$ cat config.mk
export PLATFORM = ihp-sg13g2
export DESIGN_NAME = led_meter_sequencer
export DESIGN_NICKNAME = d
export VERILOG_FILES = /design/src/rtl/led_meter_sequencer.sv
export SDC_FILE = /design/constraint.sdc
export NUM_CORES = 1
export LEC_CHECK = 0
export BUFFER_PORTS_ARGS = -buffer_cell sg13g2_buf_2
export CAP_MARGIN = 20
export CELL_PAD_IN_SITES_DETAIL_PLACEMENT = 1
export CELL_PAD_IN_SITES_GLOBAL_PLACEMENT = 1
export CORE_MARGIN = 25
export CORE_UTILIZATION = 44
export DETAILED_ROUTE_END_ITERATION = 12
export PLACE_DENSITY_LB_ADDON = 0.1
export REMOVE_ABC_BUFFERS = 1
export SETUP_SLACK_MARGIN = 0.4
export SLEW_MARGIN = 20
export SYNTH_ARGS = -nofsm -noshare
export SYNTH_HDL_FRONTEND = slang
export SYNTH_SLANG_ARGS = --single-unit
export TNS_END_PERCENT = 50
$ cat constraint.sdc
create_clock -name clk_12mhz -period 2.3 [get_ports clk_12mhz]
set_clock_uncertainty 0.2 [all_clocks]
set_input_delay 0.23 -clock clk_12mhz [delete_from_list [all_inputs] [get_ports clk_12mhz]]
set_output_delay 0.23 -clock clk_12mhz [all_outputs]
set_load 0.05 [all_outputs]
$ cat src/rtl/led_meter_sequencer.sv
// led_meter_sequencer: APA102 frame sequencer drawing one decaying-peak bar graph per audio channel.
// Ports:
//   clk_12mhz     system clock
//   rst           asynchronous active-high reset
//   sample_clk    sample strobe, peaks update on its synchronised rising edge
//   sample_in     N_CH signed W-bit samples, channel c at [c*W +: W]
//   apa102_busy   driver busy, no command is issued while high
//   apa102_cmd    00 NONE, 01 SOF, 10 PIXEL, 11 EOF (held between issues)
//   apa102_strobe one-cycle command issue
//   pixel_*       pixel colour, updated with each PIXEL issue
//   frame_done    one-cycle pulse with the EOF issue
// Build option: define LED_METER_PEAK_HOLD_EN to add a per-channel white peak-hold marker.
module led_meter_sequencer #(
    parameter int         W           = 16,
    parameter int         N_CH        = 4,
    parameter int         PX_PER_CH   = 16,
    parameter int         DECAY_SHIFT = 10,
    parameter logic [7:0] BRIGHT      = 8'd255,
    parameter int         FRAME_GAP   = 1200,
    parameter int         HOLD_FRAMES = 32
) (
    input  logic            clk_12mhz,
    input  logic            rst,
    input  logic            sample_clk,
    input  logic [N_CH*W-1:0] sample_in,
    input  logic            apa102_busy,
    output logic [1:0]      apa102_cmd,
    output logic            apa102_strobe,
    output logic [7:0]      pixel_red,
    output logic [7:0]      pixel_green,
    output logic [7:0]      pixel_blue,
    output logic            frame_done
);
    localparam int LP = $clog2(PX_PER_CH);
    localparam int LS = W - 1 - LP;
    localparam int CW = (N_CH > 1) ? $clog2(N_CH) : 1;
    localparam int GW = $clog2(FRAME_GAP + 1);
    localparam logic [2:0] S_IDLE  = 3'd0;
    localparam logic [2:0] S_SOF   = 3'd1;
    localparam logic [2:0] S_PIXEL = 3'd2;
    localparam logic [2:0] S_EOF   = 3'd3;
    localparam logic [2:0] S_GAP   = 3'd4;
    localparam logic [LP-1:0] RED_IDX = LP'(3 * PX_PER_CH / 4);
    localparam logic [W-2:0]  A_MAX   = '1;

    logic [2:0]        state;
    logic [CW-1:0]     ch;
    logic [LP-1:0]     idx;
    logic [GW-1:0]     gap;
    logic [2:0]        sc_q;
    logic              rise, iss, sof_iss;
    logic [N_CH*LP-1:0] lvl_all;
    logic [N_CH-1:0]   nz_all;
    logic [LP-1:0]     cur_lvl;
    logic              cur_nz, lit, hot, white;
    logic [7:0]        px_r, px_g, px_b;

    // two flops synchronise sample_clk, the third gives the previous level for edge detection
    always_ff @(posedge clk_12mhz or posedge rst)
        if (rst) sc_q <= '0;
        else     sc_q <= {sc_q[1:0], sample_clk};

    assign rise    = sc_q[1] & ~sc_q[2];
    assign iss     = !apa102_busy && !apa102_strobe;
    assign sof_iss = (state == S_SOF) && iss;

`ifdef LED_METER_PEAK_HOLD_EN
    localparam int TW = $clog2(HOLD_FRAMES + 1);
    logic [N_CH*LP-1:0] hold_all;
    logic [LP-1:0]      cur_hold;
`endif

    for (genvar c = 0; c < N_CH; c++) begin : g_ch
        logic signed [W-1:0] x;
        logic [W-1:0]        nx;
        logic [W-2:0]        a, peak;
        logic [LP-1:0]       lvl_n, lvl;
        logic                nz;
        assign x  = sample_in[c*W +: W];
        assign nx = -x;
        // negating the most negative sample wraps back to itself; clamp it to the largest magnitude
        assign a  = x[W-1] ? (nx[W-1] ? A_MAX : nx[W-2:0]) : x[W-2:0];
        assign lvl_n = LP'(peak >> LS);
        always_ff @(posedge clk_12mhz or posedge rst)
            if (rst)       peak <= '0;
            else if (rise) peak <= (a > peak) ? a : peak - (peak >> DECAY_SHIFT);
        // the snapshot keeps a frame consistent while peaks keep moving
        always_ff @(posedge clk_12mhz or posedge rst)
            if (rst) begin
                lvl <= '0;
                nz  <= 1'b0;
            end else if (sof_iss) begin
                lvl <= lvl_n;
                nz  <= peak != '0;
            end
        assign lvl_all[c*LP +: LP] = lvl;
        assign nz_all[c]           = nz;
`ifdef LED_METER_PEAK_HOLD_EN
        logic [LP-1:0] hold;
        logic [TW-1:0] tmr;
        always_ff @(posedge clk_12mhz or posedge rst)
            if (rst) begin
                hold <= '0;
                tmr  <= '0;
            end else if (sof_iss) begin
                if (lvl_n >= hold) begin
                    hold <= lvl_n;
                    tmr  <= TW'(HOLD_FRAMES);
                end else if (tmr == '0) hold <= lvl_n;
                else                    tmr  <= tmr - 1'b1;
            end
        assign hold_all[c*LP +: LP] = hold;
`endif
    end

    assign cur_lvl = lvl_all[ch*LP +: LP];
    assign cur_nz  = nz_all[ch];
    assign lit     = (idx <= cur_lvl) && cur_nz;
    assign hot     = idx >= RED_IDX;
`ifdef LED_METER_PEAK_HOLD_EN
    assign cur_hold = hold_all[ch*LP +: LP];
    assign white    = (idx == cur_hold) && ((cur_hold > cur_lvl) || cur_nz);
`else
    assign white    = 1'b0;
`endif
    assign px_r = (white || (lit && hot))  ? BRIGHT : 8'd0;
    assign px_g = (white || (lit && !hot)) ? BRIGHT : 8'd0;
    assign px_b = white ? BRIGHT : 8'd0;

    always_ff @(posedge clk_12mhz or posedge rst)
        if (rst) begin
            state         <= S_IDLE;
            apa102_strobe <= 1'b0;
            apa102_cmd    <= 2'b00;
            pixel_red     <= '0;
            pixel_green   <= '0;
            pixel_blue    <= '0;
            frame_done    <= 1'b0;
            ch            <= '0;
            idx           <= '0;
            gap           <= '0;
        end else begin
            apa102_strobe <= 1'b0;
            frame_done    <= 1'b0;
            case (state)
                S_IDLE: state <= S_SOF;
                S_SOF: if (iss) begin
                    apa102_strobe <= 1'b1;
                    apa102_cmd    <= 2'b01;
                    ch            <= '0;
                    idx           <= '0;
                    state         <= S_PIXEL;
                end
                S_PIXEL: if (iss) begin
                    apa102_strobe <= 1'b1;
                    apa102_cmd    <= 2'b10;
                    pixel_red     <= px_r;
                    pixel_green   <= px_g;
                    pixel_blue    <= px_b;
                    if (idx == LP'(PX_PER_CH - 1)) begin
                        idx <= '0;
                        if (ch == CW'(N_CH - 1)) state <= S_EOF;
                        else                     ch    <= ch + 1'b1;
                    end else idx <= idx + 1'b1;
                end
                S_EOF: if (iss) begin
                    apa102_strobe <= 1'b1;
                    apa102_cmd    <= 2'b11;
                    frame_done    <= 1'b1;
                    gap           <= '0;
                    state         <= S_GAP;
                end
                S_GAP: if (gap == GW'(FRAME_GAP - 1)) state <= S_SOF;
                       else                           gap   <= gap + 1'b1;
                default: state <= S_IDLE;
            endcase
        end
endmodule

* Word-level counts from Yosys, hierarchy flattened *
Cells that the tools add are included.

storage, ports and cells
  flip-flop bits (word level) = 123
  logic and storage cells = 123

operators by class
  add/subtract/negate cells = 11
  order comparisons = 7
  equality and inequality tests = 15
  shifts and indexed selects = 1
  muxes and demuxes = 42
  bitwise operators = 2
  reduce and logical (&&, ||, !) cells = 23

operators by type and width
  cell                                            count
  2-to-1 mux 15 bit                               12
  negation 16 bit                                 4
  greater-than comparator 15 bit                  4
  nonzero test 15 bit                             4
  subtractor 15 x 5 -> 15 bit                     4
  2-to-1 mux 11 bit                               2
  case mux 11 bit (2 select lines)                1
  2-to-1 mux 3 bit                                6
  2-to-1 mux 8 bit                                2
  != test 2 bit (second input constant)           8
  variable part select 16 x 5 -> 4 bit            1
  case mux 3 bit (5 select lines)                 1
  2-to-1 mux 2 bit                                7
  2-to-1 mux 4 bit                                3
  adder 11 x 1 -> 11 bit (second input constant)  1
  == test 11 bit (second input constant)          1
  case mux 4 bit (2 select lines)                 1
  == test 3 x 2 -> 1 bit (second input constant)  2
  case mux 2 bit (3 select lines)                 1
  AND reduction 3 bit                             2
  AND reduction 6 bit                             1
  logical AND 1 bit                               5
  AND reduction 5 bit                             1
  adder 4 x 1 -> 4 bit (second input constant)    1
  other kinds (20)                                26

* Longest topological paths before layout *
Gate-level depths: netlist of run 1.

  depth in word-level cells = 5
  mapped depth = 18
  gate-level depth less buffers = 10

* Least setup slack after synthesis of run 1 *
Ideal clock, no wire load.

  path type = input to register
  start point = input port sample_in[0]
  end point = register g_ch[0].peak[8]
  setup time = 0.123 ns
  data arrival time = 2.079 ns
  data required time = 1.977 ns
  slack = -0.102 ns
  cell stages on the path = 16
  cells stage by stage = buf_4 > or4_1 > buf_4 > nor4_1 > mux2_1 > nand2_1 > xnor2_1 > nand4_1 > or4_1 > buf_4 > o21ai_1 > buf_2 > buf_8 > buf_8 > nand4_1 > nand4_1

between the ends
  word-level cells in the longest chain between the ends = 5

RTL lines
  item                            RTL line  source
  from (decl)                     25        input logic [N_CH*W-1:0] sample_in,
  negation 16 bit                 80        assign nx = -x;
  2-to-1 mux 15 bit               82        assign a = x[W-1] ? (nx[W-1] ? A_MAX : nx[W-2:0]) : x[W-2:0];
  2-to-1 mux 15 bit (*)           82
  greater-than comparator 15 bit  86        else if (rise) peak <= (a > peak) ? a : peak - (peak >> DECAY_SHIFT);
  2-to-1 mux 15 bit (*)           86
  to (signal assigned)            86
  to (decl)                       76        logic [W-2:0] a, peak;

Mark *: on every way between the ends. The rest lies on a longest branch, timed or not.
A chain may end at the register's enable or synchronous reset.

* Final worst setup path of run 1 *
  start point = input port sample_in[19]
  end point = register g_ch[1].peak[9]

between the ends
  word-level cells in the longest chain between the ends = 5

RTL lines
  item                            RTL line
  negation 16 bit                 80
  2-to-1 mux 15 bit               82
  2-to-1 mux 15 bit (*)           82
  greater-than comparator 15 bit  86
  2-to-1 mux 15 bit (*)           86
  to (signal assigned)            86
  to (decl)                       76

Marks and branches as above.

==> metrics.md, run 1 <==
| Metric | Value |
|---|---|
| Status | finished with violations |
| Failing checks | max-fanout violations |
| Largest net degree at the start of global routing | 17 |
| Post-layout util | 54.8% |
| N_taps | 0 |
| Part of the cycle the worst path needs | 96.2% |
| Vias | 13427 |
| ANT cells | 0 |
| Row cnt | 58 |
| Leakage | 1320 nW |
| Synth Cell Area | 21600 µm² |
| Initial Util | 44.6% |
| Synth top area share | 24.7% |
| Final hold vios | 0 |
| Root buffer cell | buf_8 |
| DRC Markers | 0 |
| Commonest non-fill, non-tap cell in the layout | buf_1 |
| Syn Area/Cell | 12.3 µm² |
| Num Clock Sinks | 109 |
| Reg clk slew, reported paths | 30 ps |
| CP startpoint kind | input port |
| Die height | 272 µm |
| Cells after Synth | 1763 |
| Synth cell types | 35 |
| Vias in the first global route | 13600 |
| Drt via density | 6.33 |
| Hpwl dp | 43500 µm |
| WL Metal4 | 1910 µm |
| Die area | 73900 µm² |
| Most frequent cells in the layout | buf_1 (394), o21ai_1 (144), buf_2 (142) |
| Die width | 272 µm |
| Placed Cells | 2010 |
| Critical path data required time | 2280 ps |
| Max Clk Rate | 0.452 GHz |
| WL Metal2 | 31900 µm |
| Share of cells above drive strength 1 | 15.3% |
| CTS max path bufs | 2 |
| Crit end category | flop |
| WL/cell | 26.3 µm |
| Crit-path max FO | 7 |
| Synth Flop Type | dfrbpq_1 |
| Pwr per Cell Area | 444 nW/µm² |
| PortBufs | 87 |
| Setup violations, final | 0 |
| First-pass GRT wire length | 87200 µm |
| RSZ-0062 raised after global routing | yes |
| Area after DPL | 23600 µm² |
| DRT iter0 DRCs | 814 |
| Setup Crit Path Kind | input port to flop |
| Max-fanout violation count | 1 |
| CTS tree | done |
| Congestion Overflow GR | 0 |
| Nets | 2187 |
| Drt first pass iters | 5 |
| Worst EP arrival | 2200 ps |
| Initial antenna violation count | 0 |
| Synthesis Warnings | 1 |
| Cts bufs inserted | 17 |
| Wire length on Metal3 | 21800 µm |
| Final GP Congestion | 0.509 |
| H-tree levels | 4 |
| Min-delay worst type | flop to flop |
| Worst-Skew Late Latency | 310 ps |
| Synth top area cells | dfrbpq_1 (25%), o21ai_1 (6.0%), buf_1 (5.9%), nand2_1 (4.7%), nor2_1 (4.4%) |
| Seq/Total Area, Yosys | 24.7% |
| Yosys reg bits | 109 |
| Layout Cells excl Fill | 2120 |
| DRT Wirelength | 55700 µm |
| VDD IR max | 10300 µV |
| Slew Viols, Final | 0 |
| Tmin final | 2210 ps |
| Core area | 48500 µm² |
| Max-cap viol count | 0 |
| Slew @ Worst Pin | 386 ps |
| Design area | 26600 µm² |
| Area delta synth->final | 22.9% |
| Relative slew slack | 84.6% |
| # IOs | 96 |
| GR Util All Layers | 9.63% |
| Final ANT Viol Nets | 0 |
| Synth area leader | dfrbpq_1 |
| Reg2reg setup slack | 160 ps |
-- metrics by stage --
stage               power, mW  hold WS [ps]  setup WS, ps  setup TNS (ps)
finish                   11.8         0.366          87.8               0
global route             12.6          13.1         -16.4           -64.7
global placement         9.03         -13.5          -216           -7340
detailed placement       9.24         -6.46          -261          -10150
floorplan                7.38         -16.4         -1200          -63230
CTS                      11.3          5.83           162               0
-- worst max-delay path, stage by stage --
cell and delay [ps]:
buf_16 60, nor4_2 130, buf_2 110, buf_8 80
and2_1 110, nand4_1 140, buf_4 140, buf_8 80
nand2_2 40, o21ai_1 70, or4_1 230, nor4_2 100
buf_2 110, a221oi_1 60, buf_4 120, buf_8 90
buf_16 80, mux2_1 120, a22oi_1 80
-- repair_timing --
action	in CTS	in global routing
resized for setup	103	89
setup buffers	54	35
endpoints found under the hold margin	1	0
hold buffers	1	0
pin swaps	80	96
setup endpoints to repair	60	61
-- layer usage --
metal / vias to the layer above / global-route usage [%] / part of all wire (%)
Metal2: 6198 / 26.1 / 57
Metal4: 0 / 0.0586 / 3.4
Metal1: 6928 / - / -
Metal5: - / 0 / 0
Metal3: 301 / 13.6 / 39
-- cells in the mapped netlist, types with 30 or more instances --
cell type	number
buf_2	66
a21oi_1	104
a21o_1	41
and2_1	41
inv_1	91
nor2_1	132
buf_1	177
nor3_1	71
nand3_1	71
or4_1	30
or2_1	34
mux2_1	30
dfrbpq_1	109
a221oi_1	64
o21ai_1	144
xnor2_1	45
nand4_1	42
a22oi_1	62
nor4_1	38
nand2_1	141
nand2b_1	43
nor2b_1	30
-- layout make-up --
type	count	area [µm²]
Sequential cell	109	5350
Inverter	91	501
Timing Repair Buffer	609	6260
Fill cell	3542	21900
Clock inverter	3	16.3
Tie cell	8	58.1
Clock buffer	17	749
Multi-Input combinational cell	1283	13700
-- final timing paths --
check / start / endpoint / cells after the start
max: sample_in[19] / g_ch[1].peak[9] / 19
min: sc_q[0] / sc_q[1] / 0
max reg2reg: g_ch[2].peak[1] / g_ch[2].peak[5] / 16
min reg2reg: sc_q[0] / sc_q[1] / 0
max in group asynchronous: rst / idx[2] / 5
min in group asynchronous: rst / g_ch[3].peak[10] / 3
-- power breakdown --
| group | internal [mW] | total, mW | switching (mW) |
|---|---|---|---|
| sequential | 3.66 | 4.37 | 0.709 |
| combinational | 2.86 | 5.85 | 2.98 |
| clock | 1.05 | 1.59 | 0.546 |
| total | 7.57 | 11.8 | 4.24 |
-- flip-flops by register name, summed over array words and instances, names as in the netlist --
signal / cells
g_ch.peak: 60
g_ch.lvl: 16
gap: 11
g_ch.nz: 4
idx: 4
sc_q: 3
state: 3
apa102_cmd: 2
ch: 2
apa102_strobe: 1
frame_done: 1
pixel_green: 1
pixel_red: 1
-- cells by family (layout without fill, tap and decap cells) --
logic type / Yosys count / after routing / share of synthesized area, %
other: 1 / 8 / 0.0335
buffers and inverters: 370 / 720 / 14.0
AO/OA/AOI/OAI: 415 / 415 / 20.2
multiplexers: 35 / 35 / 3.40
XOR/XNOR: 64 / 64 / 4.29
AND/OR/NAND/NOR: 769 / 769 / 33.4
flip-flops: 109 / 109 / 24.7
(Power assumes the default switching activity.)
==> run 2, diff against run 1 <==
--- a/config.mk
+++ b/config.mk
@@ -5,13 +5,13 @@
 export SDC_FILE = /design/constraint.sdc
 export NUM_CORES = 1
 export LEC_CHECK = 0
-export BUFFER_PORTS_ARGS = -buffer_cell sg13g2_buf_2
 export CAP_MARGIN = 20
 export CELL_PAD_IN_SITES_DETAIL_PLACEMENT = 1
 export CELL_PAD_IN_SITES_GLOBAL_PLACEMENT = 1
 export CORE_MARGIN = 25
-export CORE_UTILIZATION = 44
+export CORE_UTILIZATION = 50
 export DETAILED_ROUTE_END_ITERATION = 12
+export DONT_BUFFER_PORTS = 1
 export PLACE_DENSITY_LB_ADDON = 0.1
 export REMOVE_ABC_BUFFERS = 1
 export SETUP_SLACK_MARGIN = 0.4
==> constraint.sdc (replaced) <==
create_clock -name clk_12mhz -period 2.1 [get_ports clk_12mhz]
set_clock_uncertainty 0.2 [all_clocks]
set_input_delay 0.21 -clock clk_12mhz [delete_from_list [all_inputs] [get_ports clk_12mhz]]
set_output_delay 0.21 -clock clk_12mhz [all_outputs]
set_load 0.05 [all_outputs]
==> run 2 against run 1 <==
Effect of this change:
- hold slack improved by 5.3 ps
- combinational power increased by 11%
- sequential cell count unchanged
- non-clock buffer count decreased by 96
- sequential power increased by 11%
- total power increased by 11%
- the flow finishes with violations (max-fanout violations, negative setup slack)
==> metrics.md, run 2 (synthesis results as in run 1) <==
| Metric | Value |
|---|---|
| Nets | 2091 |
| Initial Util | 51.1% |
| # IOs | 96 |
| Most frequent cells in the layout | buf_1 (381), o21ai_1 (144), nand2_1 (133) |
| WL/cell | 28.8 µm |
| GR Util All Layers | 10.9% |
| Failing checks | max-fanout violations, negative setup slack |
| R2R cell count | 11 |
| Final hold vios | 0 |
| VDD IR max | 16200 µV |
| Commonest non-fill, non-tap cell in the layout | buf_1 |
| CP startpoint kind | input port |
| Die width | 258 µm |
| Max reg flops | 60 |
| RSZ-0062 raised after global routing | yes |
| Slew @ Worst Pin | 624 ps |
| Top reg by flops | g_ch.peak |
| H-tree levels | 4 |
| Die height | 258 µm |
| Relative slew slack | 75.1% |
| Final GP Congestion | 0.509 |
| Tmin final | 2210 ps |
| DRT Wirelength | 58300 µm |
| Hpwl dp | 42800 µm |
| N_taps | 0 |
| Drt first pass iters | 5 |
| Pwr per Cell Area | 517 nW/µm² |
| Hold slack | 5.69 ps |
| Critical path data required time | 2060 ps |
| Crit-path max FO | 10 |
| DRC Markers | 0 |
| Leakage | 981 nW |
| Largest net degree at the start of global routing | 33 |
| PortBufs | 0 |
| Initial antenna violation count | 0 |
| Largest registers | g_ch.peak (60), g_ch.lvl (16), gap (11) |
| Core area | 42300 µm² |
| Setup Crit Path Kind | input port to flop |
| Setup violations, final | 18 |
| ANT cells | 0 |
| Part of the cycle the worst path needs | 105% |
| Final ANT Viol Nets | 0 |
| CTS max path bufs | 2 |
| Crit end category | flop |
| Congestion Overflow GR | 0 |
| Min-delay worst type | input port to async pin |
| Row cnt | 54 |
| Worst EP arrival | 2170 ps |
| Area after DPL | 22400 µm² |
| Max-cap viol count | 0 |
| Share of cells above drive strength 1 | 12.5% |
| Max-fanout violation count | 1 |
| Max Clk Rate | 0.453 GHz |
| Vias | 13620 |
| Worst-Skew Late Latency | 310 ps |
| Die area | 66600 µm² |
| Drt via density | 6.73 |
| Cts bufs inserted | 17 |
| Num Clock Sinks | 109 |
| Reg clk slew, reported paths | 30 ps |
| CTS tree | done |
| Status | finished with violations |
| Min setup slack post-route | -109 ps |
| Root buffer cell | buf_8 |
| Slew Viols, Final | 0 |
| Design area | 25400 µm² |
| Area delta synth->final | 17.1% |
| Vias in the first global route | 13404 |
| First-pass GRT wire length | 88000 µm |
| DRT iter0 DRCs | 924 |
[run 2: what timing repair did]
action | 4_1_cts | 5_1_grt
endpoints found under the setup margin | 82 | 94
resized for setup | 85 | 99
pin swaps | 87 | 101
hold buffers | 9 | 1
endpoints found under the hold margin | 11 | 1
setup buffers | 57 | 63
[run 2: cell type report]
| cell class | instances | area, µm² |
|---|---|---|
| clock buffer | 17 | 749 |
| clock inverter | 3 | 16.3 |
| fill | 3098 | 17000 |
| inverter | 91 | 499 |
| multi-input combinational | 1283 | 13700 |
| sequential | 109 | 5360 |
| tie | 8 | 58.1 |
| timing repair buffer | 513 | 4920 |
[run 2: path summary, 6_finish.rpt]
kind	startpoint	end	slack, ps
worst max register to register	g_ch[0].peak[1]	g_ch[0].peak[12]	-80
worst max-delay path	sample_in[0]	g_ch[0].peak[12]	-110
max in group asynchronous	rst	g_ch[2].peak[6]	1140
worst min register to register	sc_q[1]	sc_q[2]	20
min in group clk_12mhz	apa102_busy	state[1]	10
worst min-delay path	rst	sc_q[0]	6
[run 2: per-stage QoR]
step | setup TNS (ps) | power (mW) | setup WS [ps] | utilization [%] | instances
2_1_floorplan | -93640 | 8.09 | -1380 | - | 1491
3_3_place_gp | -16550 | 9.77 | -386 | 52.8 | 1874
3_5_place_dp | -19010 | 10.0 | -449 | 52.8 | 1874
4_1_cts | 0 | 12.4 | 54.0 | 57.4 | 1960
5_1_grt | -4760 | 13.8 | -261 | 59.9 | 2024
6_report | -1170 | 13.1 | -109 | 59.9 | 2024
[run 2: power breakdown]
part	total, mW	internal, mW	switching [mW]
registers	4.83	4.02	0.808
logic	6.50	3.10	3.40
clock network	1.78	1.15	0.633
[run 2: routing by layer]
metal / GRT usage, % / routed length [µm] / vias up
Metal1: - / - / 6724
Metal2: 27.5 / 31300 / 6550
Metal3: 16.9 / 24900 / 346
Metal4: 0.276 / 2090 / 0
Metal5: 0 / 0 / -
[run 2: worst max-delay path, cell delays in order]
cell,delay [ps]
nor4_2,220
buf_2,160
nand4_1,130
a221oi_1,190
buf_2,130
xnor2_1,90
nand4_1,160
buf_1,100
a221oi_1,140
o21ai_1,140
buf_2,130
buf_8,100
buf_8,70
a21o_1,110
a22oi_1,90
